[config.mk]
export PLATFORM = asap7
export DESIGN_NAME = mips_instr_encoder
export DESIGN_NICKNAME = d
export VERILOG_FILES = /design/src/rtl/mips_instr_encoder.sv
export SDC_FILE = /design/constraint.sdc
export NUM_CORES = 1
export LEC_CHECK = 0
export BUFFER_PORTS_ARGS = -buffer_cell BUFx2_ASAP7_75t_R
export CELL_PAD_IN_SITES_DETAIL_PLACEMENT = 1
export CELL_PAD_IN_SITES_GLOBAL_PLACEMENT = 1
export CORE_MARGIN = 3
export CORE_UTILIZATION = 30
export CORNER = WC
export CTS_CLUSTER_DIAMETER = 25
export DETAILED_ROUTE_END_ITERATION = 10
export PLACE_DENSITY_LB_ADDON = 0.1
export SLEW_MARGIN = 20
export SYNTH_ARGS = -nofsm -noshare
export SYNTH_HDL_FRONTEND = slang
export SYNTH_SLANG_ARGS = --single-unit
[constraint.sdc]
# times in ps, capacitances in fF
create_clock -name clk -period 390 [get_ports clk]
set_input_delay 78 -clock clk [delete_from_list [all_inputs] [get_ports clk]]
set_output_delay 78 -clock clk [all_outputs]
set_load 0.5 [all_outputs]
[src/rtl/mips_instr_encoder.sv]
// mips_instr_encoder: encodes mnemonic+field requests into MIPS words and writes them sequentially to instruction memory.
// Optional ILLEGAL_TRAP_EN: ops 14/15 raise a sticky err instead of being written as NOP.
module mips_instr_encoder #(
    parameter int ADDR_W = 6,
    parameter int DEPTH  = 64
) (
    input  logic              clk,
    input  logic              rst,
    input  logic              in_valid,
    output logic              in_ready,
    input  logic [3:0]        op,
    input  logic [4:0]        rs,
    input  logic [4:0]        rt,
    input  logic [4:0]        rd,
    input  logic [15:0]       imm,
    input  logic [25:0]       target,
    input  logic              flush,
    input  logic              restart,
    output logic              mem_we,
    output logic [ADDR_W-1:0] mem_addr,
    output logic [31:0]       mem_wdata,
    output logic [ADDR_W:0]   count,
    output logic              full,
    output logic              done,
    output logic              err
);
    typedef enum logic [1:0] {IDLE, WRITE, DONE} state_t;
    state_t state, nxt;
    logic live, acc, trap;
    logic [31:0] enc, word;
    logic [ADDR_W:0] cnt;
    // live keeps in_ready low until the first edge out of reset
    assign full      = cnt == (ADDR_W+1)'(DEPTH);
    assign in_ready  = live && state == IDLE && !full;
    assign acc       = in_valid && in_ready;
    assign mem_we    = state == WRITE;
    assign mem_addr  = cnt[ADDR_W-1:0];
    assign mem_wdata = word;
    assign count     = cnt;
    assign done      = state == DONE;
`ifdef ILLEGAL_TRAP_EN
    logic err_q;
    assign trap = op[3] & op[2] & op[1];
    assign err  = err_q;
    always_ff @(posedge clk or posedge rst)
        if (rst) err_q <= 1'b0;
        else if (state == DONE && restart) err_q <= 1'b0;
        else if (acc && trap) err_q <= 1'b1;
`else
    assign trap = 1'b0;
    assign err  = 1'b0;
`endif
    always_comb begin
        enc = 32'h0;
        case (op)
            4'd0:  enc = {6'b000000, rs, rt, rd, 5'b0, 6'b100000};
            4'd1:  enc = {6'b000000, rs, rt, rd, 5'b0, 6'b100010};
            4'd2:  enc = {6'b000000, rs, rt, rd, 5'b0, 6'b100100};
            4'd3:  enc = {6'b000000, rs, rt, rd, 5'b0, 6'b100101};
            4'd4:  enc = {6'b000000, rs, rt, rd, 5'b0, 6'b101010};
            4'd5:  enc = {6'b001000, rs, rt, imm};
            4'd6:  enc = {6'b001100, rs, rt, imm};
            4'd7:  enc = {6'b001101, rs, rt, imm};
            4'd8:  enc = {6'b001010, rs, rt, imm};
            4'd9:  enc = {6'b100011, rs, rt, imm};
            4'd10: enc = {6'b101011, rs, rt, imm};
            4'd11: enc = {6'b000100, rs, rt, imm};
            4'd12: enc = {6'b000010, target};
            default: enc = 32'h0;
        endcase
    end
    always_comb begin
        nxt = state == WRITE ? IDLE :
              state == DONE  ? (restart ? IDLE : DONE) :
              acc            ? (trap ? IDLE : WRITE) :
              flush          ? DONE : IDLE;
    end
    // the write address is the count itself, so no separate pointer is kept
    always_ff @(posedge clk or posedge rst)
        if (rst) begin
            state <= IDLE;
            live  <= 1'b0;
            cnt   <= '0;
            word  <= '0;
        end else begin
            live  <= 1'b1;
            state <= nxt;
            if (acc) word <= enc;
            if (state == WRITE) cnt <= cnt + 1'b1;
            else if (state == DONE && restart) cnt <= '0;
        end
endmodule

; ---- After elaboration in Yosys (flattened, before gate mapping)
; Cells that the tools add are included.
[op_classes]
reduce_logical = 8
eq_ne = 15
mux = 8
n_addsub = 1
[op_table]
columns = op, count
row1 = 32-bit one-hot mux with 13 select lines, 1
row2 = "4-bit == test, second input constant", 5
row3 = "4-bit by 3-bit == test with 1-bit output, second input constant", 4
row4 = 7-bit 2-to-1 mux, 2
row5 = 2-bit 2-to-1 mux, 5
row6 = "4-bit by 2-bit == test with 1-bit output, second input constant", 2
row7 = "7-bit by 1-bit adder with 7-bit output, second input constant", 1
row8 = "7-bit == test, second input constant", 1
row9 = "4-bit by 1-bit == test with 1-bit output, second input constant", 1
row10 = 1-bit logical AND, 4
row11 = 4-bit zero test, 1
row12 = "2-bit by 1-bit == test with 1-bit output, second input constant", 1
row13 = "2-bit == test, second input constant", 1
row14 = 2-bit zero test, 1
row15 = 2-bit nonzero test, 1
row16 = 1-bit zero test, 1
[word_totals]
reg_bits = 42
inputBits = 66
output_inout_bits = 50
word_cells = 36

; ---- Depth between registers and ports, before layout
; Gate-level depths: netlist (run 1).
[depth]
ltp_word = 7
ltp_mapped = 7
depth_no_buf = 5

; ---- Least setup slack after synthesis (run 1)
; Ideal clock, no wire load.
[synth_path]
kind = reg2out
from = reg cnt[0], in the netlist count[0]
to = out in_ready
slack_ps = 3.3
n_path_buf = 1
path_stages_with_launch = 5
required_time_ps = 312.0
arrival_ps = 308.7
cell_sequence = DFFASRHQNx1 AND4x1 NAND3x2 BUFx2 AND4x2
[synth_between]
elab_chain_len = 3
[synth_lines]
columns = item, line
row1 = start: declaration, 31  ; logic [ADDR_W:0] cnt;
row2 = start signal: assignment, 89  ; if (state == WRITE) cnt <= cnt + 1'b1;
row3 = 7-bit == test, 33  ; assign full = cnt == (ADDR_W+1)'(DEPTH);
row4 = 1-bit zero test, 34  ; assign in_ready = live && state == IDLE && !full;
row5 = 1-bit logical AND, 34
row6 = end: declaration, 10  ; output logic in_ready,
; No other way between the ends.

; ---- Worst setup path after layout (run 1)
[layout_path]
from = reg cnt[1], in the netlist count[1]
to = out in_ready
; Same word-level chain as after synthesis.

==> results of run 1 <==
[worst max-delay path by stage]
stage	start	slack [ps]	to	depth (start not counted)
2_1_floorplan	count[0]	3	in_ready	4
3_3_place_gp	op[0]	4	mem_wdata[8]	5
3_5_place_dp	op[0]	4	mem_wdata[13]	5
4_1_cts	count[1]	-31	in_ready	4
5_1_grt	count[3]	-41	in_ready	4
6_report	count[1]	-24	in_ready	4
[synth_stat cells (4+ instances only)]
cell	number	area [µm²]
INVx1	52	2.274
DFFASRHQNx1	41	15.54
AO22x1	10	1.312
AND2x2	16	1.400
AO21x1	37	3.237
OR3x1	11	0.9623
OAI21x1	6	0.6998
OA21x2	33	3.368
OA31x2	13	2.843
AND4x1	5	0.5103
NAND2x1	5	0.4374
BUFx2	24	1.750
AND3x1	13	1.137
BUFx6f	4	0.5832
OR4x1	4	0.4082
[sequential cells by signal (all words and copies together), names as in the netlist]
| register | cells |
|---|---|
| mem_wdata | 31 |
| live | 1 |
| state | 2 |
| count | 7 |
[metrics by stage]
| stage | setup WS (ps) | hold WS (ps) | instances | instance area (µm²) |
|---|---|---|---|---|
| floorplan | 3.296 | 96.75 | 350 | 42.31 |
| global placement | 4.467 | 101.0 | 540 | 52.37 |
| CTS | -31.16 | 17.53 | 556 | 54.28 |
| finish | -24.39 | 18.41 | 569 | 55.43 |
| global route | -41.09 | 17.37 | 569 | 55.43 |
| detailed placement | 3.618 | 102.3 | 540 | 52.37 |
[what timing repair did]
action / CTS / global route
cloned: 0 / 0
gates resized for setup: 13 / 9
pin swaps: 5 / 2
setup buffers: 8 / 14
hold endpoints to repair: 0 / 0
setup endpoints to repair: 3 / 30
[routing by layer]
layer  part of all wire  vias up
M4                 0.13       75
M2                 0.34     1858
M6                    0        0
M3                 0.43      165
M1                    -     1342
M7                    0        -
M5                0.096        2
[worst max-delay path, delay by kind of cell, from the launching register on]
family | cells | cell delay [ps]
and+or+nand+nor | 3 | 124
buffers and inverters | 1 | 26
DFF | 1 | 103
[cell families (layout without fill, tap and decap cells)]
group | Yosys count | count (layout) | share of synthesized area
AO/OA/AOI/OAI | 112 | 112 | 0.3238
buffers and inverters | 87 | 222 | 0.1322
AND/OR/NAND/NOR | 64 | 64 | 0.1506
flip-flops | 41 | 41 | 0.3840
other | 2 | 44 | 0.002161
adder cells (fa/ha/maj) | 1 | 1 | 0.003242
XOR/XNOR | 1 | 1 | 0.003963
[area by class of cell]
type / instances / share of cell area
Tie cell: 44 / 0.03472
Inverter: 55 / 0.04787
Clock buffer: 8 / 0.01920
Multi-Input combinational cell: 178 / 0.3519
Sequential cell: 41 / 0.2804
Tap cell: 84 / 0.04419
Timing Repair Buffer: 159 / 0.2217
[power by group]
| part | internal [mW] | switching (mW) | leakage, nW |
|---|---|---|---|
| clock network | 0.0400 | 0.0330 | 19.1 |
| logic | 0.137 | 0.0975 | 487 |
| registers | 0.150 | 0.0130 | 97.7 |
==> results.md, run 1 <==
* Routed via count at 3442
* Core Region at 131.0 µm²
* M2 Track Usage GR at 0.09654
* Ratio of cells with drive above 1 in the final layout at 0.5175
* GRT busiest layer: M2
* Area delta synth->final at 36.96%
* RSZ-0062 raised after global routing: yes
* Diodes inserted at 0
* CTS Root Cell: BUFx4
* DR WL M4 at 171 µm
* CTS tree: done
* Flop-to-flop setup slack at 10 ps
* Period utilisation layout at 1.063
* Largest net degree at the start of global routing at 25
* Footprint of the multi-input gates at 19.51 µm²
* Max Fclk at 2413 MHz
* Clock Sinks at 41
* ANT nets after route at 0
* Post-DP HPWL at 1086 µm
* Drt pass-1 iters at 4
* Cells on worst reg2reg path at 5
* Async S/R FF share, synth at 1.000
* Routed length on M3 at 584 µm
* Crit path DAT at 336 ps
* Die area at 310.3 µm²
* First DRT Iteration DRCs at 72
* Top_reg_cell synth: DFFASRHQNx1
* Die Ht at 17.62 µm
* Crit end category: output port
* Synthesized area at 40.47 µm²
* Final WL at 1353 µm
* Setup TNS after final layout at -44.30 ps
* RePlAce Congestion at 0.5292
* Number of global-route vias before repair at 3469
* Reg clk slew, reported paths at 36 ps
* Crit-path max cell delay at 103 ps
* Drt via density at 6.049
* H-tree depth at 2
* Unique masters post-synth at 37
* DRC violations left at 0
* Routed length per instance at 2.378 µm
* Sequential element share of the synthesized area at 0.3840
* # port buffers at 113
* Synth Warn # at 1
* Power density over the cells at 8482 mW/mm²
* Crit path cell chain: AND2x2 > NAND3x2 > AND4x2 > BUFx3
* Run status: complete, but fails checks
* Initial core utilization at 0.3089
* Gate Count Post-Synth at 308
* Mean area per synthesized cell at 0.1314 µm²
* Hold Fails Final Rpt at 0
* Critical Path Fanout Max at 3
* Global Route Usage Sum at 0.05233
* Inserted Clock Buffers at 5
* Rel. slew slack at 0.5547
* Hold buffers post-CTS at 0
* M2 Routed Length at 466 µm
* IO Count at 116
* First-pass GRT wire length at 1968 µm
* Startpoint types: flop
* P_leak at 603.8 nW
* Placement Rows at 42
* Register area at 15.54 µm²
* Grt ovf at 0
* Commonest non-fill, non-tap cells in the layout: BUFx2, INVx1, TIEHIx1
* Max_cap viols at 0
* Class of the worst hold path: input pin to async pin
* Failing checks: setup timing
* Max-slew violation count at 0
* Final min period at 414.4 ps
* Slowest CP cell: DFFASRHQNx1
* Reg2reg end: count[5]
* Setup violators final at 2
* Final core utilization at 0.4230
* Final WS setup at -24.39 ps
* CP Class: flop to output port
* Commonest non-fill, non-tap cell in the layout: BUFx2
* Worst reg2reg path startpoint: state[0]
* Nets at 550
* Grt M3 use at 0.09565
* Count of state elements after synthesis at 41
* Slew @ Worst Pin at 142.5 ps
* CTS Buffer Depth at 2
* Pwr Total at 0.4702 mW
* Die Wd at 17.62 µm
* Worst-Skew Late Latency at 83 ps
* VDD IR max at 1.918 mV
* GRT M4 Usage at 0.03789
* Skew final at 5.016 ps
* Final-layout fill cell count at 936
* Endpoint required time on the critical path at 312 ps
Power figures use the tool's default switching activity.
==> run 2, diff against run 1 <==
CORE_MARGIN = 0.75   (was 3)
clock period = 489 ps   (was 390 ps; I/O delays follow)
==> results.md, run 2 (synthesized netlist as in run 1, its figures left out) <==
* Run status: finished, final reports clean
* Power density over the cells at 6632 mW/mm² (-22%)
* Worst Hold Slack at 48.75 ps (+30.35 ps)
* VDD IR max at 1.472 mV (-23%)
* Commonest non-fill, non-tap cells in the layout: BUFx2, INVx1, TIEHIx1
* Number of global-route vias before repair at 3465 (-0.12%)
* Rel. slew slack at 0.5190 (-0.03569)
* Initial core utilization at 0.3089 (unchanged)
* Slowest CP cell: DFFASRHQNx1
* Pwr Total at 0.3477 mW (-26%)
* Die Ht at 13.12 µm (-26%)
* RSZ-0062 raised after global routing: no
* Pre-CTS setup slack at 57.89 ps (+54.27 ps)
* IO Count at 116 (unchanged)
* Slew @ Worst Pin at 153.9 ps (+11.42 ps)
* Routed via count at 3387 (-1.6%)
* Crit path cell chain: AND4x1 > NAND3x2 > AND4x2 > BUFx2
* Routed length per instance at 1.937 µm (-19%)
* Drt via density at 6.261 (+3.5%)
* DP Area at 51.23 µm² (-2.2%)
* Clock Sinks at 41 (unchanged)
* Worst-Skew Late Latency at 81 ps (about the same)
* P_leak at 530.7 nW (-12%)
* Crit-path max cell delay at 116 ps (+13 ps)
* Crit path DAT at 369 ps (+32 ps)
* Non-filler cells, final at 541 (-4.9%)
* Fin area at 52.43 µm² (-5.4%)
* # port buffers at 113 (unchanged)
* Die Wd at 13.12 µm (-26%)
* Diodes inserted at 0 (unchanged)
* Area delta synth->final at 29.54%
* Post-cts resize count at 0 (-13)
* Startpoint types: flop
* Max_cap viols at 0 (unchanged)
* Footprint of the multi-input gates at 19.49 µm² (about the same)
* Max Fclk at 2144 MHz
* Final WL at 1048 µm (-23%)
* Hold Fails Final Rpt at 0 (unchanged)
* Register area at 15.54 µm² (unchanged)
* Placed instance count at 528 (-2.2%)
* Final WS setup at 22.65 ps (+47.04 ps)
* Final min period at 466.3 ps
* Max reg flops at 31 (unchanged)
* Placement Rows at 42 (unchanged)
* RePlAce Congestion at 0.5160 (-2.5%)
* CTS tree: done
* H-tree depth at 2 (unchanged)
* Critical Path Fanout Max at 4 (+1)
* CP Class: flop to output port
* Core Region at 131.0 µm² (unchanged)
* DRC violations left at 0 (unchanged)
* Final-layout fill cell count at 887 (-5.2%)
* CTS Root Cell: BUFx4
* Largest net degree at the start of global routing at 23 (-8.0%)
* ANT nets after route at 0 (unchanged)
* Max-slew violation count at 0 (unchanged)
* Grt ovf at 0 (unchanged)
* Drt pass-1 iters at 3 (-1)
* First DRT Iteration DRCs at 56 (-22%)
* First-pass GRT wire length at 1661 µm (-16%)
* Period utilisation layout at 0.9537
* Class of the worst hold path: input pin to async pin
* Commonest non-fill, non-tap cell in the layout: BUFx2
* Skew final at 4.976 ps (-0.04016 ps)
* Die area at 172.0 µm² (-45%)
* CTS Buffer Depth at 2 (unchanged)
* Inserted Clock Buffers at 5 (unchanged)
* Crit end category: output port
* Reg clk slew, reported paths at 37 ps (about the same)
* Global Route Usage Sum at 0.07522 (+0.02289)
* Final core utilization at 0.4001 (-0.02292)
* Ratio of cells with drive above 1 in the final layout at 0.4770 (-0.04050)
* Setup violators final at 0 (-2)
* Post-DP HPWL at 783.7 µm (-28%)
* Endpoint required time on the critical path at 391 ps (+79 ps)
* Setup TNS after final layout at 0 ps (+44.30 ps)
* Nets at 522 (-5.1%)
-- run 2: worst paths after layout --
kind	start	to	cells past startpoint	slack, ps
setup / recovery	count[5]	in_ready	4	23
min in group clk	restart	count[0]	3	60
setup reg to reg	count[5]	mem_wdata[6]	6	47
hold / removal	rst	mem_wdata[21]	2	49
hold reg to reg	mem_wdata[31]	mem_wdata[31]	2	102
max in group asynchronous	rst	mem_wdata[26]	3	308
-- run 2: critical path: cells and delay by family (launching register included) --
family,cells,cell delay (ps)
AND/OR/NAND/NOR,3,143
buffers and inverters,1,28
flip-flops,1,116
-- run 2: power breakdown --
| group | internal (mW) | switching (mW) | total, mW |
|---|---|---|---|
| Combinational | 0.0989 | 0.0712 | 0.171 |
| Sequential | 0.119 | 0.0105 | 0.130 |
| Clock | 0.0221 | 0.0253 | 0.0473 |
| Total | 0.240 | 0.107 | 0.348 |
-- run 2: what timing repair did --
action | 4_1_cts | 5_1_grt
hold buffers | 0 | 0
setup buffers | 5 | 0
setup endpoints to repair | 1 | 0
-- run 2: cell type report --
| type | count | share of cell area |
|---|---|---|
| sequential | 41 | 0.2964 |
| clock buffer | 7 | 0.01446 |
| tie | 44 | 0.03671 |
| timing repair buffer | 131 | 0.1846 |
| tap | 84 | 0.04672 |
| inverter | 55 | 0.04783 |
| clock inverter | 1 | 0.001390 |
| multi-input combinational | 178 | 0.3718 |
-- run 2: layer usage --
layer  vias up  track usage  wire, µm
M1        1286            -         -
M2        1841       0.1669       437
M3         193       0.1514       491
M4          67      0.02031        67
M5           0      0.02848        52
M6           0            0         0
M7           -            0         0
